<file path="src/rtl/muldiv_ctrl.sv">
// muldiv_ctrl: iterative RV32M multiply/divide unit (shift-add / restoring divide) with pipeline stall control.
module muldiv_ctrl #(
  parameter int XLEN = 32
) (
  input  logic            clk,
  input  logic            rst,
  input  logic            i_start,
  input  logic [2:0]      i_funct3,
  input  logic [XLEN-1:0] i_rs1,
  input  logic [XLEN-1:0] i_rs2,
  input  logic            i_flush,
  output logic            o_stall,
  output logic            o_busy,
  output logic            o_done,
  output logic [XLEN-1:0] o_result
);
  localparam int CW = $clog2(XLEN);
  typedef enum logic [1:0] {IDLE, CALC, FIX, DONE} state_t;
  state_t              r_state, w_next;
  logic [CW-1:0]       r_cnt;
  logic [2*XLEN-1:0]   r_acc;
  logic [XLEN-1:0]     r_m, r_result;
  logic [2:0]          r_f3;
  logic                r_neg_q, r_neg_r;
  logic                w_accept, w_fast, w_a_neg, w_b_neg;
  logic [XLEN-1:0]     w_a_mag, w_b_mag, w_fast_res, w_fix_res, w_quo, w_rem;
  logic [XLEN:0]       w_sum, w_shr, w_diff;
  logic [2*XLEN-1:0]   w_mul_step, w_div_step, w_prod;

  assign w_accept = (r_state == IDLE) & i_start & ~i_flush;
  // Divide by zero and the single signed-overflow case bypass the iteration.
  assign w_fast = i_funct3[2] & ((i_rs2 == '0) |
                  (~i_funct3[0] & (i_rs1 == {1'b1, {(XLEN-1){1'b0}}}) & (&i_rs2)));
  assign w_fast_res = (i_rs2 == '0) ? (i_funct3[1] ? i_rs1 : '1) : (i_funct3[1] ? '0 : i_rs1);
  assign w_a_neg = i_rs1[XLEN-1] & (i_funct3 == 3'b001 | i_funct3 == 3'b010 | i_funct3 == 3'b100 | i_funct3 == 3'b110);
  assign w_b_neg = i_rs2[XLEN-1] & (i_funct3 == 3'b001 | i_funct3 == 3'b100 | i_funct3 == 3'b110);
  assign w_a_mag = w_a_neg ? -i_rs1 : i_rs1;
  assign w_b_mag = w_b_neg ? -i_rs2 : i_rs2;

  assign w_sum      = {1'b0, r_acc[2*XLEN-1:XLEN]} + (r_acc[0] ? {1'b0, r_m} : '0);
  assign w_mul_step = {w_sum, r_acc[XLEN-1:1]};
  assign w_shr      = r_acc[2*XLEN-1:XLEN-1];
  assign w_diff     = w_shr - {1'b0, r_m};
  assign w_div_step = w_diff[XLEN] ? {w_shr[XLEN-1:0], r_acc[XLEN-2:0], 1'b0}
                                   : {w_diff[XLEN-1:0], r_acc[XLEN-2:0], 1'b1};

  assign w_prod = r_neg_q ? -r_acc : r_acc;
  assign w_quo  = r_neg_q ? -r_acc[XLEN-1:0] : r_acc[XLEN-1:0];
  assign w_rem  = r_neg_r ? -r_acc[2*XLEN-1:XLEN] : r_acc[2*XLEN-1:XLEN];
  assign w_fix_res = r_f3[2] ? (r_f3[1] ? w_rem : w_quo)
                             : ((r_f3[1:0] == 2'b00) ? w_prod[XLEN-1:0] : w_prod[2*XLEN-1:XLEN]);

  always_comb begin
    w_next = r_state;
    case (r_state)
      IDLE: w_next = w_accept ? (w_fast ? DONE : CALC) : IDLE;
      CALC: w_next = i_flush ? IDLE : ((r_cnt == CW'(XLEN-1)) ? FIX : CALC);
      FIX:  w_next = i_flush ? IDLE : DONE;
      default: w_next = IDLE;
    endcase
  end

  always_ff @(posedge clk or posedge rst) begin
    if (rst) begin
      r_state  <= IDLE;
      r_cnt    <= '0;
      r_acc    <= '0;
      r_m      <= '0;
      r_f3     <= '0;
      r_neg_q  <= 1'b0;
      r_neg_r  <= 1'b0;
      r_result <= '0;
    end else begin
      r_state <= w_next;
      if (w_accept) begin
        r_cnt   <= '0;
        r_f3    <= i_funct3;
        r_neg_q <= w_a_neg ^ w_b_neg;
        r_neg_r <= w_a_neg;
        r_acc   <= {{XLEN{1'b0}}, i_funct3[2] ? w_a_mag : w_b_mag};
        r_m     <= i_funct3[2] ? w_b_mag : w_a_mag;
        if (w_fast) r_result <= w_fast_res;
      end else if (r_state == CALC) begin
        r_cnt <= r_cnt + 1'b1;
        r_acc <= r_f3[2] ? w_div_step : w_mul_step;
      end else if (r_state == FIX && !i_flush) begin
        r_result <= w_fix_res;
      end
    end
  end

  assign o_stall  = w_accept | (r_state == CALC) | (r_state == FIX);
  assign o_busy   = r_state != IDLE;
  assign o_done   = r_state == DONE;
  assign o_result = r_result;
endmodule

</file>
<file path="config.mk">
export PLATFORM = ihp-sg13g2
export DESIGN_NAME = muldiv_ctrl
export DESIGN_NICKNAME = d
export VERILOG_FILES = /design/src/rtl/muldiv_ctrl.sv
export SDC_FILE = /design/constraint.sdc
export NUM_CORES = 1
export LEC_CHECK = 0
export BUFFER_PORTS_ARGS = -buffer_cell sg13g2_buf_2
export CORE_AREA = 20 20 196 330
export CTS_CLUSTER_DIAMETER = 150
export CTS_CLUSTER_SIZE = 5
export DETAILED_ROUTE_END_ITERATION = 16
export DIE_AREA = 0 0 216 350
export PLACE_DENSITY = 0.75
export SLEW_MARGIN = 20
export SYNTH_ARGS = -nofsm -noshare
export SYNTH_HDL_FRONTEND = slang
export SYNTH_SLANG_ARGS = --single-unit
</file>
<file path="constraint.sdc">
create_clock -name clk -period 7.9 [get_ports clk]
set_clock_uncertainty 0.15 [all_clocks]
set_input_delay 1.185 -clock clk [delete_from_list [all_inputs] [get_ports clk]]
set_output_delay 1.185 -clock clk [all_outputs]
set_load 0.03 [all_outputs]
</file>
==> results.sh, run 1 <==
export IMPL_hold_buffers=0
export IMPL_hp_class="flip-flop to flip-flop"
export IMPL_drt_first_iter_violations=1473
export IMPL_synth_cell_types=35
export IMPL_hpwlAfterDp_um=60700
export IMPL_powerDensity_nw_per_um2=138
export IMPL_ys_flop_type="dfrbpq_1"
export IMPL_grt_pass1_wl_um=112000
export IMPL_syn_inst=2477
export IMPL_dieArea_um2=75600
export IMPL_metal4_length_um=9710
export IMPL_yosysWarnings=1
export IMPL_drv_fanout=1
export IMPL_fp_dieW_um=216
export IMPL_holdPathStages=2
export IMPL_syn_cell_area_um2=29300
export IMPL_placed_cell_area_um2=29300
export IMPL_ys_ff_latch=140
export IMPL_clkPwrFrac=0.283
export IMPL_period_share=0.621
export IMPL_grt_antenna_before_repair=0
export IMPL_cts_tree="built"
export IMPL_max_slew_margin_rel=0.681
export IMPL_leakage_nw=1560
export IMPL_p_switching_mw=1.59
export IMPL_routed_wl_um=74200
export IMPL_rows=81
export IMPL_syn_nets=2548
export IMPL_cts_max_level=5
export IMPL_port_buffers=105
export IMPL_top_layer_used="Metal5"
export IMPL_worstPathMaxFanout=8
export IMPL_internal_power_mw=2.76
export IMPL_seq_area_frac_synth=0.234
export IMPL_io_pins=106
export IMPL_multi_input_area_um2=19100
export IMPL_avgSynthCellArea_um2=11.8
export IMPL_vdd_ir_drop_max_mv=4.58
export IMPL_p_total_mw=4.35
export IMPL_grt_pass1_vias=16000
export IMPL_syn2layout_area_growth_pct=7.55
export IMPL_ant_nets=0
export IMPL_drc_errors=0
export IMPL_switching_share=0.365
export IMPL_wl_metal3_um=27300
export IMPL_combPwrFrac=0.416
export IMPL_end_kind="flip-flop"
export IMPL_cts_resized=0
export IMPL_wire_per_inst_um=29.1
export IMPL_clock_sinks=140
export IMPL_clockBufferDepth=3
export IMPL_rsz0062_at_grt="no"
export IMPL_failed_checks="max-fanout violations"
export IMPL_coreArea_um2=53800
export IMPL_setup_tns_ns=0
export IMPL_min_period_ns=4.90
export IMPL_cap_violations=0
export IMPL_drt_vias_per_instance=7.05
export IMPL_critPathLaunchType="primary input"
export IMPL_clock_root_buffer="buf_16"
export IMPL_run_status="complete, but fails checks"
export IMPL_critPathArrivalTime_ns=4.92
export IMPL_antenna_cells=0
export IMPL_wl_metal2_um=37200
export IMPL_path_clk_slew_ns=0.02
export IMPL_worstMarginPinSlew_ns=0.801
export IMPL_regArea_um2=6860
export IMPL_hold_viol=0
export IMPL_fill_cells=3021
export IMPL_path_class="primary input to flip-flop"
export IMPL_fin_nets=2610
export IMPL_r2r_cells=22
export IMPL_die_h_um=350
export IMPL_clk_latency_ns=0.30
export IMPL_cts_setup_buffers=0
export IMPL_p_seq_frac=0.301
export IMPL_crit_required_ns=7.91
export IMPL_vias=18000
export IMPL_dp_cells=2488
export IMPL_gr_total_overflow=0
export IMPL_grt_usage=0.128
export IMPL_max_freq_mhz=204
export IMPL_grt_max_degree=17
export IMPL_place_gp_congestion=0.534
export IMPL_final_area_um2=31500
export IMPL_initial_core_util=0.545
export IMPL_dr_pass1_iters=5
export IMPL_drive_above_1_share=0.0706
export IMPL_final_util=0.587
export IMPL_nWellTaps=0
export IMPL_finalNonFillerCells=2549
export IMPL_slew_viol_final=0
export IMPL_final_setup_viol_count=0
export IMPL_cts_buffers=49
==> state kept, by name, indices dropped and copies added (netlist names) <==
signal	cells
r_acc	64
r_neg_r	1
r_f3	3
o_result	32
r_state	2
r_m	32
r_neg_q	1
r_cnt	5
==> kinds of logic (layout without fill, tap and decap cells) <==
logic type / after synthesis / count (layout) / synth area share
buf+inv: 432 / 504 / 0.114
flops: 140 / 140 / 0.234
mux: 51 / 51 / 0.0315
xor+xnor: 255 / 255 / 0.126
simple gates: 912 / 912 / 0.262
compound gates: 687 / 687 / 0.233
==> final timing paths <==
kind                       slack, ns           end   startpoint
setup / recovery                3.00  o_result[24]     i_rs2[1]
hold / removal                  0.13   o_result[9]  o_result[9]
setup reg to reg                3.74     r_acc[33]       r_m[0]
hold reg to reg                 0.13   o_result[9]  o_result[9]
max in group asynchronous       5.14      r_acc[9]          rst
min in group asynchronous       1.11  o_result[20]          rst
==> worst max-delay path, cell delays in order <==
cell and delay (ns):
buf_2 0.10, or4_1 0.26, nor4_2 0.21, nand3b_1 0.24, nor4_2 0.21, and3_2 0.20, nand2b_1 0.10, or4_1 0.21
or4_1 0.21, nor3_2 0.10, nand2b_1 0.09, or2_1 0.14, nor3_2 0.10, nor2b_2 0.14, nor2b_2 0.15, a221oi_1 0.14
buf_1 0.25, buf_1 0.19, buf_1 0.18, buf_1 0.17, buf_1 0.17, nand2_1 0.08, o21ai_1 0.07
==> cell usage in the layout, fill, tap and decap left out, types with 3 or more instances in the layout <==
cell type,Yosys,final
o21ai_1,324,324
nand2_1,310,310
buf_1,288,256
nor2_1,244,244
a21oi_1,178,178
xnor2_1,173,173
dfrbpq_1,140,140
buf_2,28,105
inv_1,82,94
a22oi_1,93,93
xor2_1,82,82
nand3_1,67,67
and2_1,54,54
mux2_1,51,51
a221oi_1,49,49
buf_16,0,49
a21o_1,43,43
nand2b_1,42,42
nor3_1,38,38
or2_1,27,27
nor2b_1,26,26
nand4_1,21,21
nor4_1,21,21
or3_1,12,12
nand3b_1,8,8
or4_1,8,8
nor4_2,8,8
nor3_2,8,8
and4_1,4,4
and3_1,4,4
nor2b_2,3,3
nand2b_2,3,3
==> stage by stage <==
| step | setup WS (ns) | hold WS [ns] |
|---|---|---|
| after global routing | 2.82 | 0.145 |
| after global placement | 2.97 | 0.123 |
| after floorplan | 3.77 | 0.112 |
| after detailed placement | 2.83 | 0.128 |
| after CTS | 3.16 | 0.134 |
| final | 3.00 | 0.131 |
==> power groups by stage <==
stage	Sequential, mW	Clock [mW]	Combinational, mW
final	1.31	1.23	1.81
after global routing	1.33	1.27	1.99
after CTS	1.31	1.23	1.79
after detailed placement	1.31	0	1.77
after global placement	1.31	0	1.73
after floorplan	1.19	0	1.51
==> metal layers <==
layer / GRT usage / vias to the layer above
Metal4: 0.0259 / 6
Metal5: 0 / -
Metal2: 0.352 / 8316
Metal1: - / 8550
Metal3: 0.161 / 1095
==> synth_stat cells (29+ instances only) <==
cell type | count | share of area
xnor2_1 | 173 | 0.086
buf_1 | 288 | 0.071
nor3_1 | 38 | 0.012
nor2_1 | 244 | 0.060
nand2_1 | 310 | 0.077
nand2b_1 | 42 | 0.013
dfrbpq_1 | 140 | 0.23
o21ai_1 | 324 | 0.10
a21o_1 | 43 | 0.019
a22oi_1 | 93 | 0.034
mux2_1 | 51 | 0.032
nand3_1 | 67 | 0.021
a221oi_1 | 49 | 0.024
inv_1 | 82 | 0.015
xor2_1 | 82 | 0.041
a21oi_1 | 178 | 0.055
buf_4 | 29 | 0.014
and2_1 | 54 | 0.017
==> final cells by class <==
cell class	instances	area share
clock buffer	49	0.0705
clock inverter	12	0.00207
inverter	82	0.0141
multi-input combinational	1905	0.607
sequential	140	0.217
timing repair buffer	361	0.0891
Note: power is estimated with default switching activity, not from simulation.
==> run 2: changes to the inputs <==
- PLACE_DENSITY: 0.75 -> 0.78
- clock period: 7.9 -> 4.2 ns (I/O delays scaled with it)
==> run 2 against run 1 <==
  * The run still ends with max-fanout violations unresolved
  * Worst hold slack improved by 0.012 ns
  * Global-route usage up 0.85 points
  * Via count increased by 3.2%
  * Cell area is 0.81% higher
  * Non-clock buffer count is 30 higher
  * Critical path type unchanged
  * Critical endpoint is now o_result[30]
  * Largest cell class unchanged
  * Largest power group unchanged
==> results.sh, run 2 (synthesis results as in run 1) <==
export IMPL_clockBufferDepth=3
export IMPL_timing_hold_ws_ns=0.142
export IMPL_top_register="r_acc"
export IMPL_dr_pass1_iters=5
export IMPL_timing_rr_start="r_acc[1]"
export IMPL_worstPathMaxFanout=8
export IMPL_largest_reg_flops=64
export IMPL_end_kind="flip-flop"
export IMPL_drive_above_1_share=0.0733
export IMPL_vias=18500
export IMPL_max_freq_mhz=252
export IMPL_finalNonFillerCells=2579
export IMPL_port_buffers=105
export IMPL_cts_buffers=49
export IMPL_rsz0062_at_grt="no"
export IMPL_grt_pass1_wl_um=119000
export IMPL_metal4_length_um=13600
export IMPL_drt_vias_per_instance=7.19
export IMPL_drv_fanout=1
export IMPL_path_class="primary input to flip-flop"
export IMPL_clock_root_buffer="buf_16"
export IMPL_wl_metal2_um=37700
export IMPL_powerDensity_nw_per_um2=260
export IMPL_syn2layout_area_growth_pct=8.42
export IMPL_critPathArrivalTime_ns=3.96
export IMPL_hpwlAfterDp_um=64200
export IMPL_grt_pass1_vias=16500
export IMPL_fill_cells=2990
export IMPL_period_share=0.946
export IMPL_cts_max_level=5
export IMPL_drt_first_iter_violations=1773
export IMPL_final_cell_mix="o21ai_1 (324), nand2_1 (310), buf_1 (277), nor2_1 (244), a21oi_1 (178)"
export IMPL_max_slew_margin_rel=0.793
export IMPL_gr_total_overflow=0
export IMPL_final_setup_viol_count=0
export IMPL_die_h_um=350
export IMPL_r2r_end="o_result[11]"
export IMPL_failed_checks="max-fanout violations"
export IMPL_wl_metal3_um=27000
export IMPL_top_layer_used="Metal5"
export IMPL_clkPwrFrac=0.280
export IMPL_fin_nets=2640
export IMPL_cts_resized=0
export IMPL_leakage_nw=1550
export IMPL_slew_viol_final=0
export IMPL_min_period_ns=3.97
export IMPL_worstMarginPinSlew_ns=0.519
export IMPL_hold_start="o_result[24]"
export IMPL_holdPathStages=2
export IMPL_cts_tree="built"
export IMPL_r2r_cells=18
export IMPL_rows=81
export IMPL_fp_dieW_um=216
export IMPL_dp_cells=2517
export IMPL_crit_required_ns=4.19
export IMPL_critPathLaunchType="primary input"
export IMPL_switching_share=0.370
export IMPL_combPwrFrac=0.423
export IMPL_hp_class="flip-flop to flip-flop"
export IMPL_routed_wl_um=78500
export IMPL_io_pins=106
export IMPL_antenna_cells=0
export IMPL_p_switching_mw=3.07
export IMPL_path_clk_slew_ns=0.02
export IMPL_hold_viol=0
export IMPL_hold_end="o_result[24]"
export IMPL_drc_errors=0
export IMPL_wire_per_inst_um=30.4
export IMPL_final_common_cell="o21ai_1"
export IMPL_p_seq_frac=0.298
export IMPL_grt_usage=0.137
export IMPL_grt_max_degree=17
export IMPL_cap_violations=0
export IMPL_vdd_ir_drop_max_mv=7.38
export IMPL_nWellTaps=0
export IMPL_ant_nets=0
export IMPL_dieArea_um2=75600
export IMPL_coreArea_um2=53800
export IMPL_place_gp_congestion=0.540
export IMPL_r2r_slack_ns=0.27
export IMPL_grt_antenna_before_repair=0
export IMPL_clk_latency_ns=0.30
export IMPL_internal_power_mw=5.21
export IMPL_initial_core_util=0.545
export IMPL_clock_sinks=140
export IMPL_run_status="complete, but fails checks"
-- run 2: how the worst max path moves through the flow --
stage,from,end,cells past startpoint,slack (ns)
floorplan,i_rs2[0],o_result[13],24,0.62
global placement,i_rs2[1],o_result[18],22,0.30
detailed placement,i_rs2[1],o_result[18],23,-0.003
CTS,r_acc[1],o_result[11],17,0.31
global route,r_acc[1],o_result[11],18,0.09
finish,i_rs2[1],o_result[30],23,0.23
-- run 2: stage by stage --
step / TNS, ns / util / cell area (µm²) / total power, mW / setup WS (ns)
2_1_floorplan: 0 / - / 29300 / 5.09 / 0.624
3_3_place_gp: 0 / 0.548 / 29500 / 5.76 / 0.297
3_5_place_dp: -0.00335 / 0.549 / 29500 / 5.86 / -0.00335
4_1_cts: 0 / 0.591 / 31800 / 8.20 / 0.315
5_1_grt: 0 / 0.591 / 31800 / 8.70 / 0.0913
6_report: 0 / 0.591 / 31800 / 8.28 / 0.227
-- run 2: timing repair --
| action | in CTS | in global routing |
|---|---|---|
| setup buffers | 0 | 1 |
| setup endpoints to repair | 0 | 1 |
| hold buffers | 0 | 0 |
-- run 2: cell type report --
cell class	instances	area [µm²]	share of cell area
inverter	82	446	0.0140
timing repair buffer	391	3060	0.0964
multi-input combinational	1905	19100	0.602
clock buffer	49	2220	0.0699
sequential	140	6860	0.216
clock inverter	12	65.3	0.00205
-- run 2: metal layers --
layer / up-vias / GRT usage
Metal1: 8585 / -
Metal2: 8515 / 0.376
Metal3: 1428 / 0.160
Metal4: 18 / 0.0424
Metal5: - / 0
-- run 2: critical path: stages --
cell and delay, ns:
buf_2 0.08, or4_1 0.25, nor4_2 0.20, nand3b_1 0.23, nor4_2 0.20, and3_2 0.20
nand2b_1 0.09, or4_1 0.23, or4_1 0.22, nor3_2 0.10, nand2b_1 0.10, or2_1 0.14
nor3_2 0.09, nor2b_2 0.13, nor2b_2 0.15, buf_2 0.16, buf_2 0.15, buf_8 0.09
buf_1 0.15, a21oi_1 0.10, nor2_1 0.08, nor3_1 0.06, a221oi_1 0.13
-- run 2: power groups by stage --
stage	Clock [mW]	Sequential, mW	Combinational (mW)
6_report	2.31	2.46	3.50
2_1_floorplan	0	2.25	2.84
4_1_cts	2.31	2.46	3.43
3_3_place_gp	0	2.45	3.31
5_1_grt	2.38	2.50	3.83
3_5_place_dp	0	2.47	3.39
==> run 3: changes to the inputs <==
- ABC_AREA: default -> 1
- CORE_AREA: 20 20 196 330 -> 20 20 194 326
- DIE_AREA: 0 0 216 350 -> 0 0 214 346
==> run 3 against run 2 <==
  * The flow finishes with violations (max-fanout violations, negative setup slack)
  * Utilization rose by 0.60 points
  * Maximum frequency is 7.3% lower
  * Count of clock-buffer cells in the layout stayed put
  * Cell area is 1.3% lower
  * Non-clock buffer count rose by 46
  * Synthesized area is 2.7% lower
  * First-iteration DRC count is 4.2% lower
  * Setup slack lost 0.31 ns
  * Global-route usage is 1.6 points lower
==> results.sh, run 3 <==
export IMPL_worstPathMaxFanout=2
export IMPL_r2r_slack_ns=0.16
export IMPL_cts_buffers=49
export IMPL_largest_reg_flops=64
export IMPL_regArea_um2=6870
export IMPL_coreArea_um2=52500
export IMPL_wire_per_inst_um=26.1
export IMPL_leakage_nw=1530
export IMPL_final_cell_mix="nand2_1 (410), buf_1 (298), o21ai_1 (246), nand3_1 (221), a21oi_1 (192)"
export IMPL_min_period_ns=4.29
export IMPL_p_total_mw=8.53
export IMPL_crit_required_ns=4.22
export IMPL_timing_rr_start="r_acc[0]"
export IMPL_synthTopCellsByArea="dfrbpq_1 (24%), nand2_1 (11%), o21ai_1 (7.8%)"
export IMPL_multi_input_area_um2=16900
export IMPL_fp_dieW_um=214
export IMPL_rows=80
export IMPL_synth_top_cell_area_share=0.240
export IMPL_drive_above_1_share=0.166
export IMPL_ys_flop_type="dfrbpq_1"
export IMPL_failed_checks="max-fanout violations, negative setup slack"
export IMPL_place_gp_congestion=0.561
export IMPL_port_buffers=105
export IMPL_grt_pass1_vias=15400
export IMPL_dr_pass1_iters=5
export IMPL_pre_cts_ws_ns=-0.0326
export IMPL_die_h_um=346
export IMPL_fin_ws_ns=-0.0867
export IMPL_r2r_cells=40
export IMPL_cts_tree="built"
export IMPL_vdd_ir_drop_max_mv=5.68
export IMPL_period_share=1.02
export IMPL_avgSynthCellArea_um2=11.9
export IMPL_drc_errors=0
export IMPL_grt_pass1_wl_um=105000
export IMPL_max_stage_delay_ns=0.16
export IMPL_drt_first_iter_violations=1698
export IMPL_drt_vias_per_instance=6.58
export IMPL_syn2layout_area_growth_pct=9.93
export IMPL_antenna_cells=0
export IMPL_syn_cell_area_um2=28500
export IMPL_gr_total_overflow=0
export IMPL_hold_start="o_result[28]"
export IMPL_path_class="primary input to flip-flop"
export IMPL_metal4_length_um=8580
export IMPL_wl_metal2_um=34700
export IMPL_final_common_cell="nand2_1"
export IMPL_dp_cells=2541
export IMPL_run_status="complete, but fails checks"
export IMPL_synth_area_leader_cell="dfrbpq_1"
export IMPL_clock_sinks=140
export IMPL_timing_hold_ws_ns=0.154
export IMPL_final_util=0.597
export IMPL_critPathArrivalTime_ns=4.30
export IMPL_drv_fanout=1
export IMPL_grt_max_degree=17
export IMPL_syn_inst=2389
export IMPL_grt_antenna_before_repair=0
export IMPL_fin_nets=2752
export IMPL_io_pins=106
export IMPL_ys_ff_latch=140
export IMPL_dieArea_um2=74000
export IMPL_synth_cell_types=38
export IMPL_finalNonFillerCells=2691
export IMPL_clk_latency_ns=0.29
export IMPL_top_register="r_acc"
export IMPL_hold_viol=0
export IMPL_max_slew_margin_rel=0.815
export IMPL_syn_nets=2460
export IMPL_clockBufferDepth=3
export IMPL_ant_nets=0
export IMPL_yosysWarnings=1
export IMPL_final_setup_viol_count=1
export IMPL_synth_common_cells="nand2_1 (413), o21ai_1 (246), nand3_1 (221), a21oi_1 (196), nor2_1 (169)"
export IMPL_worstMarginPinSlew_ns=0.463
export IMPL_hpwlAfterDp_um=55100
export IMPL_grt_usage=0.121
export IMPL_end_kind="flip-flop"
export IMPL_hold_buffers=0
export IMPL_cap_violations=0
export IMPL_slew_viol_final=0
export IMPL_crit_top_cell="buf_1"
export IMPL_critPathLaunchType="primary input"
export IMPL_vias=17700
export IMPL_path_clk_slew_ns=0.02
export IMPL_wl_metal3_um=26900
export IMPL_rsz0062_at_grt="yes"
export IMPL_nWellTaps=0
export IMPL_hp_class="flip-flop to flip-flop"
export IMPL_cts_max_level=5
export IMPL_holdPathStages=2
export IMPL_seq_area_frac_synth=0.240
export IMPL_powerDensity_nw_per_um2=272
export IMPL_critical_path_startpoint="i_rs2[1]"
export IMPL_fill_cells=2841
export IMPL_max_freq_mhz=233
export IMPL_clock_root_buffer="buf_16"
export IMPL_initial_core_util=0.543
export IMPL_synth_most_common_cell="nand2_1"
export IMPL_routed_wl_um=70200
export IMPL_crit_slowest_cell="nand3_1"
## run 3: cell count changes in the layout (fill, tap and decap cells not counted), sizes merged, moves of 30 or more
cell	previous run	this run
nor2	246	214
a21oi	178	223
xor2	82	22
and2	54	3
buf	440	486
nand2	310	473
mux2	51	2
a22oi	93	63
xnor2	173	94
nand3	67	221
a221oi	49	3
inv	94	260
o21ai	324	246
## run 3: final timing paths
check / to
worst max register to register: o_result[1]
worst max-delay path: r_acc[4]
max in group asynchronous: r_acc[58]
worst min register to register: o_result[28]
worst min-delay path: o_result[28]
min in group asynchronous: o_result[4]
## run 3: routing by layer
metal	global-route usage	part of all wire	vias to the layer above
Metal5	0	0.00056	-
Metal4	0.0140	0.12	6
Metal3	0.162	0.38	1125
Metal2	0.324	0.49	8053
Metal1	-	-	8530
## run 3: logic make-up after synthesis
family          count (synthesis)  synth area share
flops                         140             0.240
mux                             2           0.00127
simple gates                 1107             0.330
compound gates                580             0.200
buf+inv                       444             0.169
xor+xnor                      116            0.0590
## run 3: metrics by stage
stage,setup TNS (ns),cell area (µm²)
detailed placement,-0.154,28300
floorplan,0,28500
finish,-0.0867,31400
global placement,0,28300
CTS,0,30600
global route,-1.84,31400
## run 3: power breakdown
part | switching (mW) | internal [mW] | total, mW
Combinational | 2.24 | 1.32 | 3.56
Clock | 0.620 | 1.70 | 2.32
Sequential | 0.348 | 2.30 | 2.65
Total | 3.20 | 5.32 | 8.53
## run 3: area by class of cell
| cell class | instances | share of cell area |
|---|---|---|
| clock inverters | 12 | 0.00208 |
| clock buffers | 49 | 0.0708 |
| inverters | 248 | 0.0530 |
| flip-flops and latches | 140 | 0.219 |
| repair buffers | 437 | 0.116 |
| multi-input cells | 1805 | 0.539 |
## run 3: worst max-delay path, delay by kind of cell
kind,cells,cell delay [ns]
buffers and inverters,41,2.96
and+or+nand+nor,5,0.52
AOI/OAI and AO/OA,1,0.08
xor gates and xnor gates,1,0.11
## run 3: timing repair
item,4_1_cts,5_1_grt
pin swaps,1,33
resized for setup,0,32
cloned,0,0
setup buffers,2,89
endpoints found under the setup margin,1,66
